[src/rtl/systolic_feeder.sv]
// Operand feeder for a 2x2 output-stationary systolic array: buffers one k_len-beat job,
// then replays it with the row/column skew the array expects, followed by a zero drain.
module systolic_feeder #(
   parameter int unsigned datawith  = 16,
   parameter int unsigned k_len     = 2,
   parameter int unsigned drain_cyc = 4
) (
   input  logic                  clk,
   input  logic                  rst,
   input  logic                  clear,
   input  logic                  in_valid,
   output logic                  in_ready,
   input  logic [2*datawith-1:0] in_a,
   input  logic [2*datawith-1:0] in_b,
   output logic [datawith-1:0]   data_1,
   output logic [datawith-1:0]   data_2,
   output logic [datawith-1:0]   weight_1,
   output logic [datawith-1:0]   weight_2,
   output logic                  systolic_en,
   output logic                  busy,
   output logic                  done
);

   localparam int unsigned cnt_w   = $clog2(k_len + 1);
   localparam int unsigned drain_w = $clog2(drain_cyc + 1);

   localparam logic [cnt_w-1:0]   last_beat  = cnt_w'(k_len - 1);
   localparam logic [cnt_w-1:0]   last_step  = cnt_w'(k_len);
   localparam logic [drain_w-1:0] last_drain = drain_w'(drain_cyc - 1);

   typedef enum logic [2:0] {StIdle, StLoad, StStream, StDrain, StDone} state_e;

   state_e               state_q, state_d;
   logic [cnt_w-1:0]     beat_q, beat_d;
   logic [cnt_w-1:0]     step_q, step_d;
   logic [drain_w-1:0]   drain_q, drain_d;
   logic                 xfer;

   // a0/a1 hold rows A[0][k]/A[1][k]; b0/b1 hold columns B[k][0]/B[k][1].
   logic [datawith-1:0]  a0_q [k_len];
   logic [datawith-1:0]  a1_q [k_len];
   logic [datawith-1:0]  b0_q [k_len];
   logic [datawith-1:0]  b1_q [k_len];
   logic [datawith-1:0]  a0_v [k_len];
   logic [datawith-1:0]  a1_v [k_len];
   logic [datawith-1:0]  b0_v [k_len];
   logic [datawith-1:0]  b1_v [k_len];

   logic [datawith-1:0]  d1_d, d2_d, w1_d, w2_d;

   assign xfer = in_valid & in_ready & ~clear;

   // Buffer contents including the beat accepted on this edge, so step 0 can launch
   // straight from the last load transfer (needed when k_len=1).
   always_comb begin
      a0_v = a0_q;
      a1_v = a1_q;
      b0_v = b0_q;
      b1_v = b1_q;
      for (int i = 0; i < int'(k_len); i++) begin
         if (xfer && (beat_q == cnt_w'(i))) begin
            a0_v[i] = in_a[datawith-1:0];
            a1_v[i] = in_a[2*datawith-1:datawith];
            b0_v[i] = in_b[datawith-1:0];
            b1_v[i] = in_b[2*datawith-1:datawith];
         end
      end
   end

   // No reset: every job rewrites all beats before any of them is read.
   always_ff @(posedge clk) begin
      a0_q <= a0_v;
      a1_q <= a1_v;
      b0_q <= b0_v;
      b1_q <= b1_v;
   end

   always_comb begin
      state_d = state_q;
      beat_d  = beat_q;
      step_d  = '0;
      drain_d = '0;
      unique case (state_q)
         StIdle: begin
            beat_d = '0;
            if (xfer) begin
               if (k_len == 1) begin
                  state_d = StStream;
               end else begin
                  state_d = StLoad;
                  beat_d  = cnt_w'(1);
               end
            end
         end
         StLoad: begin
            if (xfer) begin
               if (beat_q == last_beat) begin
                  state_d = StStream;
                  beat_d  = '0;
               end else begin
                  beat_d = beat_q + cnt_w'(1);
               end
            end
         end
         StStream: begin
            if (step_q == last_step) begin
               state_d = StDrain;
            end else begin
               step_d = step_q + cnt_w'(1);
            end
         end
         StDrain: begin
            if (drain_q == last_drain) begin
               state_d = StDone;
            end else begin
               drain_d = drain_q + drain_w'(1);
            end
         end
         StDone: begin
            state_d = StIdle;
         end
         default: begin
            state_d = StIdle;
         end
      endcase
      if (clear) begin
         state_d = StIdle;
         beat_d  = '0;
         step_d  = '0;
         drain_d = '0;
      end
   end

   // Row 1 and column 1 lag row 0 / column 0 by one step to form the systolic skew.
   always_comb begin
      d1_d = '0;
      d2_d = '0;
      w1_d = '0;
      w2_d = '0;
      if (state_d == StStream) begin
         for (int i = 0; i < int'(k_len); i++) begin
            if (step_d == cnt_w'(i)) begin
               d1_d = a0_v[i];
               w1_d = b0_v[i];
            end
            if (step_d == cnt_w'(i + 1)) begin
               d2_d = a1_v[i];
               w2_d = b1_v[i];
            end
         end
      end
   end

   always_ff @(posedge clk or posedge rst) begin
      if (rst) begin
         state_q     <= StIdle;
         beat_q      <= '0;
         step_q      <= '0;
         drain_q     <= '0;
         in_ready    <= 1'b0;
         busy        <= 1'b0;
         done        <= 1'b0;
         systolic_en <= 1'b0;
         data_1      <= '0;
         data_2      <= '0;
         weight_1    <= '0;
         weight_2    <= '0;
      end else begin
         state_q     <= state_d;
         beat_q      <= beat_d;
         step_q      <= step_d;
         drain_q     <= drain_d;
         in_ready    <= (state_d == StIdle) || (state_d == StLoad);
         busy        <= (state_d != StIdle);
         done        <= (state_d == StDone);
         systolic_en <= (state_d == StStream) || (state_d == StDrain);
         data_1      <= d1_d;
         data_2      <= d2_d;
         weight_1    <= w1_d;
         weight_2    <= w2_d;
      end
   end

endmodule

[config.mk]
export PLATFORM = asap7
export DESIGN_NAME = systolic_feeder
export DESIGN_NICKNAME = d
export VERILOG_FILES = /design/src/rtl/systolic_feeder.sv
export SDC_FILE = /design/constraint.sdc
export NUM_CORES = 1
export LEC_CHECK = 0
export BUFFER_PORTS_ARGS = -buffer_cell BUFx2_ASAP7_75t_R
export CAP_MARGIN = 10
export CORE_ASPECT_RATIO = 1.1
export CORE_UTILIZATION = 41
export CORNER = BC
export DETAILED_ROUTE_END_ITERATION = 10
export GPL_TIMING_DRIVEN = 0
export PLACE_DENSITY = 0.58
export SYNTH_ARGS = -nofsm -noshare
export SYNTH_HDL_FRONTEND = slang
export SYNTH_SLANG_ARGS = --single-unit
[constraint.sdc]
# times in ps, capacitances in fF
create_clock -name clk -period 240 [get_ports clk]
set_clock_uncertainty 15 [all_clocks]
set_input_delay 48 -clock clk [delete_from_list [all_inputs] [get_ports clk]]
set_output_delay 48 -clock clk [all_outputs]
set_load 3 [all_outputs]
* Yosys cells after proc, flatten, opt, wreduce, memory -nomap -nowiden
Cells that the tools add are included.
** Cells by class
- $add $sub $neg :: 3
- Equal/unequal tests :: 13
- Muxes and demuxes :: 38
- Bitwise logic cells :: 3
- Reductions and logical operators :: 11
** Operators by type and width (count)
- $mux 16 :: 20
- $mux 3 :: 9
- $eq 3x2->1 const B :: 5
- $mux 2 :: 6
- $pmux 3 s4 :: 1
- $eq 3x1->1 const B :: 2
- $logic_not 3->1 :: 2
- $reduce_bool 3->1 :: 2
- $add 2x1->2 const B :: 2
- $eq 2x1->1 const B :: 2
- $eq 2x2->1 const B :: 2
- $logic_not 2->1 :: 2
- $pmux 2 s2 :: 1
- $add 3x1->3 const B :: 1
- $eq 3x3->1 const B :: 1
- $ne 3x3->1 const B :: 1
- $and 1x1->1 :: 2
- $logic_and 1x1->1 :: 2
- $logic_or 1x1->1 :: 2
- $reduce_and 2->1 :: 1
- $mux 1 :: 1
- $not 1->1 :: 1
** Storage, ports and cells
- Flip-flop bits (word level) :: 206
- Bits of input ports :: 68
- Output and inout port bits :: 68
- Word-level logic and storage cells :: 88

* Longest topological paths before layout
Gate-level depths: netlist (run 1).
- Depth after elaboration :: 8
- Gate-level depth with buffers :: 8
- Mapped depth without buffers :: 5

* Worst setup path before layout (run 1)
OpenSTA, ideal clock, no wires.
- Path kind :: register to register
- Start :: reg in_ready
- End :: reg data_1[13]
- Setup time :: 14.7 ps
- Arrival time :: 194.0 ps
- Required time :: 210.3 ps
- Slack :: 16.4 ps
- Stages on the path, launching flop included :: 8
- Buffers on the path :: 2
- Period minus slack after synthesis :: 223.6 ps
- Cell sequence :: DFFASRHQNx1 -> INVx1 -> AND4x1 -> BUFx3 -> AO32x1 -> AND3x2 -> BUFx3 -> OA21x2
** On the way
- Word-level cells in the longest chain between the ends :: 7
- Elaborated cells between the ends (all ways) :: 14
- Classes of those cells :: eq/ne: 1; mux: 9; bitwise: 2; reduce/logical: 2
** Ends and longest elaborated chain
- from (decl) :: RTL line 12 : output logic in_ready,
- from (signal assigned) :: RTL line 173 : in_ready <= (state_d == StIdle) || (state_d == StLoad);
- $and 1x1->1 (*) (2 in series) :: RTL line 51 : assign xfer = in_valid & in_ready & ~clear;
- $mux 3, or another cell as far along :: RTL line 96 : if (xfer) begin
- $pmux 3 s4 / $mux 16 (equally long branches) :: RTL line 83, 61
- $mux 3 / $mux 16 (equally long branches) :: RTL line 126, 142
- $eq 3x2->1 / $mux 16 (equally long branches) :: RTL line 140, 142
- $mux 16 (*) :: RTL line 140 : if (state_d == StStream) begin
- via d1_d[13] :: RTL line 49 : logic [datawith-1:0] d1_d, d2_d, w1_d, w2_d;
- to (signal assigned) :: RTL line 164 : data_1 <= '0;
- to (signal assigned) :: RTL line 177 : data_1 <= d1_d;
- to (decl) :: RTL line 15 : output logic [datawith-1:0] data_1,
Mark *: on every way through the listed nets, which the timed path passes. The rest lies on a longest branch.
A chain may end at the register's enable or synchronous reset.

* Final worst setup path (run 1)
- Start :: reg state_q[0]
- End :: reg weight_1[2]
** On the way
- Word-level cells in the longest chain between the ends :: 7
- Elaborated cells between the ends (all ways) :: 19
- Classes of those cells :: eq/ne: 5; mux: 12; reduce/logical: 2
** Ends and longest elaborated chain
- from (decl) :: RTL line 33 : state_e state_q, state_d;
- from (signal assigned) :: RTL line 156 : state_q <= StIdle;
- from (signal assigned) :: RTL line 169 : state_q <= state_d;
- $eq 3x2->1 :: RTL line 83 : unique case (state_q)
- $mux 2 :: RTL line 83
- $mux 2 :: RTL line 126 : if (clear) begin
- $logic_not 2->1 :: RTL line 142 : if (step_d == cnt_w'(i)) begin
- $mux 16 (2 in series) :: RTL line 142
- $mux 16 (*) :: RTL line 140
- via w1_d[2] :: RTL line 49
- to (signal assigned) :: RTL line 179 : weight_1 <= w1_d;
- to (decl) :: RTL line 17 : output logic [datawith-1:0] weight_1,
Marked as above.

==> results of run 1 <==
## layer usage
layer  vias up  wire length [um]  GRT usage
M3         347              1274     0.1745
M5           0               105    0.02174
M1        3422                 -          -
M6           0                 0          0
M7           -                 0          0
M4         116               166    0.01908
M2        4545              1026     0.1820
## report_power, final
part	total [mW]	leakage [nW]	switching (mW)	internal (mW)
Combinational	0.637	60.3	0.285	0.351
Sequential	1.43	25.9	0.0715	1.36
Clock	1.11	5.28	0.467	0.638
## kinds of logic after synthesis
group           synth area share
compound gates            0.1824
xor+xnor                0.001299
other cells            0.0003543
buf+inv                  0.07027
flops                     0.5357
simple gates              0.2100
## layout by cell type (no fill, tap or decap)
| master | count |
|---|---|
| TIEHIx1 | 76 |
| AND3x1 | 5 |
| BUFx4 | 3 |
| NAND2x1 | 77 |
| BUFx16f | 2 |
| BUFx12f | 2 |
| DFFHQNx1 | 128 |
| AND4x1 | 1 |
| BUFx2 | 322 |
| XOR2x2 | 1 |
| DFFASRHQNx1 | 76 |
| OR4x1 | 1 |
| BUFx8 | 23 |
| BUFx6f | 4 |
| OR5x1 | 4 |
| AO21x1 | 1 |
| OAI21x1 | 32 |
| OR2x2 | 23 |
| OAI22x1 | 1 |
| INVx1 | 74 |
| AOI22x1 | 23 |
| BUFx12 | 2 |
| AND5x1 | 1 |
| NOR2x1 | 93 |
| AOI221x1 | 1 |
| AND2x2 | 85 |
| INVx6 | 1 |
| BUFx3 | 19 |
| OA211x2 | 52 |
| AO32x1 | 24 |
| OA21x2 | 60 |
| AND4x2 | 1 |
| AND3x4 | 1 |
| BUFx4f | 15 |
| OR3x1 | 2 |
| INVx2 | 2 |
## worst paths after layout
check | endpoint | slack (ps)
min | data_2[1]$_DFF_PP0_ | 2
min in group clk | a0_q[0]$_DFF_P_ | 2
min reg2reg | a0_q[9]$_DFF_P_ | 19
max in group asynchronous | data_1[14]$_DFF_PP0_ | 121
max | weight_1[2]$_DFF_PP0_ | 7
max reg2reg | weight_1[2]$_DFF_PP0_ | 7
## stage by stage
step,hold slack [ps],TNS [ps],instance area (um2),cells
5_1_grt,0.05954,0,159.0,1372
3_5_place_dp,18.34,-200.5,141.1,1172
4_1_cts,0.1008,0,157.4,1353
2_1_floorplan,17.33,0,126.7,902
3_3_place_gp,18.03,-1959,140.4,1170
6_report,1.732,0,159.0,1372
## registers in the layout, summed over array words and instances, names as in the netlist, 2 cells and up
name,flops
b1_q,32
weight_2,16
weight_1,16
data_1,16
drain_q,3
data_2,16
state_q,2
beat_q,2
b0_q,32
a1_q,32
a0_q,32
step_q,2
## critical path: cells and delay by family, from the launching register on
| family | cells | cell delay, ps |
|---|---|---|
| flip-flops | 1 | 58 |
| AND/OR/NAND/NOR | 1 | 49 |
| buffers and inverters | 2 | 54 |
| AO/OA/AOI/OAI | 2 | 49 |
## layout make-up
cell class | count | area (um2)
clock buffers | 44 | 6.269
flip-flops and latches | 204 | 66.13
repair buffers | 291 | 21.72
plain buffers | 57 | 5.438
tie cells | 76 | 3.324
fillers | 1646 | 139.0
multi-input cells | 489 | 48.71
well taps | 134 | 3.907
inverters | 76 | 3.353
clock inverters | 1 | 0.1166
## repair_timing
item | 4_1_cts | 5_1_grt
resized for setup | 2 | 5
hold endpoints to repair | 196 | 19
setup buffers | 0 | 1
hold buffers | 136 | 18
setup endpoints to repair | 10 | 61
==> out/qor.csv, run 1 <==
stage,metric,value,unit
place,I/O Buffers,134,
logic_synthesis,Cells after Synth,827,
logic_synthesis,most numerous cell in the Yosys netlist,DFFHQNx1,
logic_synthesis,asr flop ratio synth,0.3725,
global_route,first-pass GRT wire length,4.027,mm
setup_path,launch point of the worst path,state_q[0]$_DFF_PP0_,
layout,"Core Util, Final",0.5336,
die,Core ar.,297.9,um2
setup_path,crit-path cells,"INVx1, OR5x1, BUFx2, OA211x2, OA21x2",
cts,worst-case clock buffer depth,3,
global_route,largest net degree at the start of global routing,33,
cts,clock insertion delay at the later pin of the skew report,70,ps
logic_synthesis,post-synth top area share,0.3024,
drt,initial detailed-routing violation count,167,
place,GP Congestion,0.5299,
sta,period utilization,0.9715,
setup_path,R2R Path Start,state_q[0]$_DFF_PP0_,
drt,vias per cell,6.144,
drt,Routed WL per cell,1.875,um
sta,Final Slew Violations,0,
layout,antenna cells,0,
power,VDD IR-drop max,8.393,mV
layout,Layout Nets,1288,
cts,Clock Pin Slew Worst Setup and Hold Paths,12,ps
setup_path,Critical Path AT,284,ps
drt,drt first pass iters,3,
power,Pwr Total,3.172,mW
setup_path,critical path class,reg -> reg,
sta,fmax,4.289,GHz
cts,TritonCTS Sinks,204,
setup_path,Critical Path RT,291,ps
run_status,status,finished clean,
sta,Worst Tran Pin Value,96.85,ps
logic_synthesis,largest area contributor in the netlist,DFFHQNx1,
job,max-cap violations,0,
setup_path,worst reg2reg path depth,5,
logic_synthesis,synthesized area,123.4,um2
global_route,vias in the first global route,8309,
drt,routed vias,8430,
logic_synthesis,"Seq/Total Area, Yosys",0.5357,
global_route,GRT overflow,0,
logic_synthesis,Syn Area/Cell,0.1493,um2
place,post-DP HPWL,1.701,mm
die,die width,18.54,um
cts,Root Driver,BUFx4,
sta,min Tclk post-route,233.2,ps
layout,Area growth syn-to-layout,28.78,%
sta,final worst setup slack,6.841,ps
logic_synthesis,Most used DFF post-synth,DFFHQNx1,
sta,Fin. Hold Viols,0,
logic_synthesis,synth warn,1,
global_route,gr usage total,0.08183,
sta,Rel. slew slack,0.6973,
setup_path,critical path startpoint category,flop,
place,Place WS,-10.33,ps
logic_synthesis,Area contributors post-synth,"DFFHQNx1, DFFASRHQNx1, NOR2x1",
cts,cts bufs inserted,25,
die,die height,20.20,um
worst_hold_path,Hold Path Class,in -> async,
logic_synthesis,most frequent cells after synthesis,"DFFHQNx1, NOR2x1, AND2x2, NAND2x1",
sta,RSZ-0062 raised after global routing,no,
setup_path,Critical Path Max Stage Delay,58,ps
setup_path,CP max-delay cell,DFFASRHQNx1,
logic_synthesis,"flops & latches, synth",204,
cts,CTS tree,done,
die,initial core utilization,0.4143,
power,power density over the cells,19950,nW/um2
setup_path,worst-path fanout max,10,
die,I/O pins,136,
die,FP Rows,67,
drt,Post-Route WL,2.572,mm
cts,H-tree levels,1,
die,Die Area,374.6,um2
drt,Final ANT Viol Nets,0,
layout,layout cell share with drive strength beyond 1,0.4992,
power,Leak,91.49,nW
setup_path,Worst setup EP type,flop,
logic_synthesis,synth unique cells,29,
sta,# setup viols final,0,
drt,# DRC,0,
Power figures use the tool's default switching activity.
==> run 2, diff against run 1 <==
clock period = 228 ps   (was 240 ps; I/O delays follow)
==> run 2 against run 1 <==
Compared with the run above: cell area increased by 3.6%; sequential power rose by 5%; sequential share of layout area is 1.4 points lower; non-clock buffer count rose by 66; maximum frequency rose by 3.3%; count of clock-buffer cells in the layout unchanged; setup slack lost 4.6 ps.
==> out/qor.csv, run 2 (same netlist as run 1, synthesis figures left out) <==
stage,metric,value,unit,change
power,power density over the cells,20670,nW/um2,+3.6%
drt,vias per cell,6.081,,-1.0%
place,I/O Buffers,134,,unchanged
sta,fmax,4.429,GHz,+3.3%
drt,routed vias,8745,,+3.7%
cts,TritonCTS Sinks,204,,unchanged
sta,# setup viols final,0,,unchanged
setup_path,critical path class,reg -> reg,,
setup_path,Critical Path RT,277,ps,-14 ps
layout,"Core Util, Final",0.5527,,+0.01913
setup_path,critical path startpoint category,flop,,
sta,period utilization,0.9903,,+0.01881
sta,TNS Setup,0,ps,unchanged
worst_hold_path,Hold Path Class,in -> reg,,
cts,worst-case clock buffer depth,3,,unchanged
cts,CTS tree,done,,
place,GP Congestion,0.5299,,unchanged
drt,drt first pass iters,4,,+1
layout,Layout Nets,1354,,+5.1%
power,Pwr Total,3.405,mW,+7.3%
layout,layout cell share with drive strength beyond 1,0.5245,,+0.02535
power,Leak,97.23,nW,+6.3%
drt,Final ANT Viol Nets,0,,unchanged
sta,Final Slew Violations,0,,unchanged
layout,antenna cells,0,,unchanged
cts,Clock Pin Slew Worst Setup and Hold Paths,12,ps,about the same
setup_path,worst-path fanout max,10,,unchanged
place,dpl cells,1172,,unchanged
layout,"most common cell after layout, fill and taps aside",BUFx2,,
die,Core ar.,297.9,um2,unchanged
job,max-cap violations,0,,unchanged
setup_path,Worst setup EP type,flop,,
die,I/O pins,136,,unchanged
sta,min Tclk post-route,225.8,ps,-7.369 ps
die,Die Area,374.6,um2,unchanged
sta,Fin. Hold Viols,0,,unchanged
drt,# DRC,0,,unchanged
die,initial core utilization,0.4143,,unchanged
sta,Worst Tran Pin Value,77.22,ps,-19.63 ps
run_status,status,finished clean,,
die,die height,20.20,um,unchanged
drt,Routed WL per cell,1.832,um,-2.3%
sta,RSZ-0062 raised after global routing,yes,,
global_route,GRT overflow,0,,unchanged
global_route,largest net degree at the start of global routing,33,,unchanged
cts,Root Driver,BUFx4,,
layout,final cell count without fillers,1438,,+4.8%
layout,Area growth syn-to-layout,33.40,%,
die,FP Rows,67,,unchanged
cts,clock insertion delay at the later pin of the skew report,71,ps,about the same
sta,Rel. slew slack,0.7587,,+0.06134
cts,cts bufs inserted,25,,unchanged
die,die width,18.54,um,unchanged
cts,H-tree levels,1,,unchanged
power,VDD IR-drop max,9.438,mV,+12%
drt,initial detailed-routing violation count,221,,+32%
global_route,first-pass GRT wire length,4.106,mm,+2.0%
layout,most frequent cells in the layout,"BUFx2, DFFHQNx1, NOR2x1",,
global_route,vias in the first global route,8554,,+2.9%
global_route,gr usage total,0.08316,,+0.001322
drt,Post-Route WL,2.635,mm,+2.4%
setup_path,Critical Path AT,275,ps,-9 ps
place,post-DP HPWL,1.701,mm,unchanged
[run 2: per-stage QoR]
stage	setup WS, ps	hold WS [ps]	cell area (um2)
floorplan	4.353	17.33	126.7
global placement	-41.04	18.03	140.4
detailed placement	-19.93	18.34	141.1
CTS	0.5445	0.06244	161.6
global route	-2.564	0.005891	164.7
finish	2.210	1.963	164.7
[run 2: cell type report]
type | instances | area (um2)
Sequential cell | 204 | 66.13
Tap cell | 134 | 3.907
Clock buffer | 44 | 6.269
Timing Repair Buffer | 358 | 27.02
Fill cell | 1641 | 133.3
Buffer | 56 | 5.788
Multi-Input combinational cell | 489 | 48.77
Clock inverter | 1 | 0.1166
Tie cell | 76 | 3.324
Inverter | 76 | 3.353
[run 2: critical path, stage by stage (launching register included)]
cell,delay [ps]
DFFASRHQNx1,44
INVx1,12
OR5x1,36
BUFx6f,18
BUFx12f,16
BUFx6f,13
BUFx4f,16
OA21x2,21
OA211x2,22
[run 2: per-layer routing]
layer | GRT usage | share of wire | routed length [um] | vias to the layer above
M1 | - | - | - | 3554
M2 | 0.1853 | 0.40 | 1052 | 4718
M3 | 0.1772 | 0.50 | 1306 | 352
M4 | 0.01918 | 0.065 | 172 | 121
M5 | 0.02207 | 0.039 | 103 | 0
M6 | 0 | 0 | 0 | 0
M7 | 0 | 0 | 0 | -
[run 2: worst paths after layout]
kind                                            start                     to  slack [ps]  depth (start not counted)
worst max-delay path            beat_q[1]$_DFFE_PP0P_    data_2[2]$_DFF_PP0_           2                          8
worst min-delay path                          in_a[8]        a0_q[8]$_DFF_P_           2                          5
worst max register to register  beat_q[1]$_DFFE_PP0P_    data_2[2]$_DFF_PP0_           2                          8
worst min register to register        a0_q[9]$_DFF_P_        a0_q[9]$_DFF_P_          19                          1
max in group asynchronous                         rst   data_1[14]$_DFF_PP0_         112                          7
min in group asynchronous                         rst  weight_2[4]$_DFF_PP0_           6                          5
[run 2: report_power, final]
group          internal (mW)  leakage [nW]  switching, mW  total [mW]
Sequential              1.43          25.9         0.0742        1.50
Combinational          0.418          66.0          0.317       0.736
Clock                  0.672          5.28          0.493        1.16
[run 2: repair_timing]
item | CTS | global route
cloned | 0 | 2
hold buffers | 181 | 29
setup buffers | 5 | 5
resized for setup | 19 | 10
pin swaps | 1 | 1
endpoints found under the setup margin | 61 | 62
endpoints found under the hold margin | 205 | 36
==> run 3, diff against run 2 <==
==> constraint.sdc (replaced) <==
# times in ps, capacitances in fF
create_clock -name clk -period 228 [get_ports clk]
set_clock_uncertainty 15 [all_clocks]
set_input_delay 0 -clock clk [delete_from_list [all_inputs] [get_ports clk]]
set_output_delay 0 -clock clk [all_outputs]
set_load 3 [all_outputs]
==> run 3 against run 2 <==
Compared with the run above: first-iteration DRC count down 26%; sequential share of layout area down 3.4 points; clock power about the same; critical endpoint is now data_1[7]$_DFF_PP0_.
==> out/qor.csv, run 3 (same netlist as run 1, synthesis figures left out) <==
stage,metric,value,unit,change
sta,Worst Tran Pin Value,101.2,ps,+23.96 ps
die,FP Rows,67,,unchanged
power,clock network fraction of total power,0.335,,-0.007
worst_hold_path,Hold Path End,a0_q[1]$_DFF_P_,,
job,max-cap violations,0,,unchanged
power,Net Switching,903.8,uW,+2.2%
cts,TritonCTS Sinks,204,,unchanged
global_route,gr usage total,0.08428,,+0.001120
sta,# setup viols final,0,,unchanged
setup_path,Critical Path AT,265,ps,-10 ps
power,power density over the cells,19320,nW/um2,-6.5%
sta,fmax,4.438,GHz,+0.22%
drt,# DRC,0,,unchanged
sta,Fin. Hold Viols,0,,unchanged
cts,CTS tree,done,,
worst_hold_path,hold path cells,9,,+4
worst_hold_path,HP Start,in_a[1],,
worst_hold_path,Hold Path Class,in -> reg,,
power,Flop pwr share,0.433,,-0.009
layout,antenna cells,0,,unchanged
sta,min Tclk post-route,225.3,ps,-0.4869 ps
layout,Area growth syn-to-layout,45.87,%,
power,Sw Share,0.2598,,about the same
cts,clock insertion delay at the later pin of the skew report,70,ps,about the same
place,post-DP HPWL,1.701,mm,unchanged
setup_path,Critical Path RT,268,ps,-9 ps
drt,vias per cell,5.843,,-3.9%
layout,Layout Nets,1562,,+15%
cts,Clock Pin Slew Worst Setup and Hold Paths,12,ps,about the same
drt,Final ANT Viol Nets,0,,unchanged
power,Leak,106.3,nW,+9.3%
die,Core ar.,297.9,um2,unchanged
setup_path,Worst setup EP type,flop,,
cts,cts bufs inserted,25,,unchanged
layout,"most common cell after layout, fill and taps aside",BUFx2,,
layout,layout cell share with drive strength beyond 1,0.5893,,+0.06475
layout,most frequent cells in the layout,"BUFx2, DFFHQNx1, NOR2x1",,
setup_path,CP max-delay cell,DFFASRHQNx1,,
drt,Post-Route WL,2.808,mm,+6.6%
cts,H-tree levels,1,,unchanged
setup_path,worst-path fanout max,10,,unchanged
setup_path,Critical Path Max Stage Delay,44,ps,about the same
sta,Final Slew Violations,0,,unchanged
cts,worst-case clock buffer depth,3,,unchanged
die,die width,18.54,um,unchanged
cts,Root Driver,BUFx4,,
drt,drt first pass iters,4,,unchanged
global_route,GRT overflow,0,,unchanged
drt,Routed WL per cell,1.706,um,-6.9%
setup_path,critical path class,reg -> reg,,
power,VDD IR-drop max,8.983,mV,-4.8%
layout,fin area,180.1,um2,+9.3%
die,die height,20.20,um,unchanged
place,GP Congestion,0.5299,,unchanged
setup_path,crit-path cells,"INVx1, OR5x1, BUFx6f, BUFx6f, AOI22x1, BUFx2, AO32x1, AND2x2",,
global_route,largest net degree at the start of global routing,33,,unchanged
drt,initial detailed-routing violation count,163,,-26%
setup_path,Worst R2R Setup Slack,3,ps,about the same
setup_path,worst reg2reg path depth,8,,unchanged
run_status,status,finished clean,,
place,placed cell areas,141.1,um2,unchanged
sta,TNS Setup,0,ps,unchanged
global_route,first-pass GRT wire length,4.193,mm,+2.1%
sta,period utilization,0.9882,,-0.002136
sta,RSZ-0062 raised after global routing,yes,,
setup_path,R2R Path Start,beat_q[1]$_DFFE_PP0P_,,
drt,routed vias,9617,,+10%
sta,final hold slack,1.714,ps,-0.2493 ps
power,combinational share of power,0.233,,+0.017
die,Die Area,374.6,um2,unchanged
setup_path,CP most frequent cell,BUFx6f,,
layout,fillers,1589,,-3.2%
power,Int Power,2.576,mW,+2.2%
die,initial core utilization,0.4143,,unchanged
die,I/O pins,136,,unchanged
sta,Rel. slew slack,0.6838,,-0.07489
setup_path,critical path startpoint category,flop,,
place,I/O Buffers,134,,unchanged
setup_path,Reg2Reg Capture Point,data_1[7]$_DFF_PP0_,,
global_route,vias in the first global route,8898,,+4.0%
run 3: how the worst max path moves through the flow:
stage | startpoint | end | slack [ps] | depth (start not counted)
5_1_grt | beat_q[1]$_DFFE_PP0P_ | data_1[7]$_DFF_PP0_ | -2 | 8
3_3_place_gp | beat_q[0]$_DFFE_PP0P_ | data_1[12]$_DFF_PP0_ | -9 | 8
2_1_floorplan | in_ready$_DFF_PP0_ | data_1[13]$_DFF_PP0_ | 4 | 7
4_1_cts | beat_q[0]$_DFFE_PP0P_ | data_1[0]$_DFF_PP0_ | 0.09 | 8
6_report | beat_q[1]$_DFFE_PP0P_ | data_1[7]$_DFF_PP0_ | 3 | 8
3_5_place_dp | beat_q[0]$_DFFE_PP0P_ | data_1[12]$_DFF_PP0_ | -11 | 8
run 3: what timing repair did:
action | 4_1_cts | 5_1_grt
gates cloned | 0 | 2
endpoints found under the hold margin | 280 | 138
resized for setup | 18 | 22
pin swaps | 1 | 2
setup endpoints to repair | 60 | 61
hold buffers | 248 | 175
setup buffers | 5 | 1
run 3: layout make-up:
cell class	instances	area [um2]	share of cell area
clock inverter	1	0.1166	0.0006477
timing repair buffer	565	42.01	0.2333
inverter	76	3.339	0.01854
tie	76	3.324	0.01846
tap	134	3.907	0.02170
buffer	57	6.211	0.03449
multi-input combinational	489	48.77	0.2708
sequential	204	66.13	0.3673
clock buffer	44	6.269	0.03481
run 3: through the flow:
step | utilization | std cells | setup WS, ps | total power [mW]
3_3_place_gp | 0.4713 | 1170 | -9.076 | 2.138
5_1_grt | 0.6044 | 1646 | -2.262 | 3.581
6_report | 0.6044 | 1646 | 2.697 | 3.479
4_1_cts | 0.5587 | 1470 | 0.09090 | 3.418
2_1_floorplan | - | 902 | 4.353 | 2.052
3_5_place_dp | 0.4735 | 1172 | -10.67 | 2.147
run 3: power by group through the flow:
stage	Clock [mW]	Combinational, mW	Sequential (mW)
after global routing	1.22	0.847	1.51
after global placement	0	0.601	1.54
after CTS	1.18	0.736	1.51
after detailed placement	0	0.609	1.54
final	1.17	0.809	1.50
after floorplan	0	0.519	1.53
run 3: metal layers:
metal | share of wire | up-vias | GRT usage | wire length, um
M3 | 0.51 | 368 | 0.1819 | 1432
M2 | 0.38 | 5163 | 0.1863 | 1075
M5 | 0.042 | 0 | 0.02132 | 117
M7 | 0 | - | 0 | 0
M1 | - | 3970 | - | -
M6 | 0 | 0 | 0 | 0
M4 | 0.065 | 116 | 0.01887 | 182
run 3: worst max-delay path, delay by kind of cell, from the launching register on:
family,cells,cell delay (ps)
AND/OR/NAND/NOR,2,51
AO/OA/AOI/OAI,2,30
flip-flops,1,44
buffers and inverters,4,65
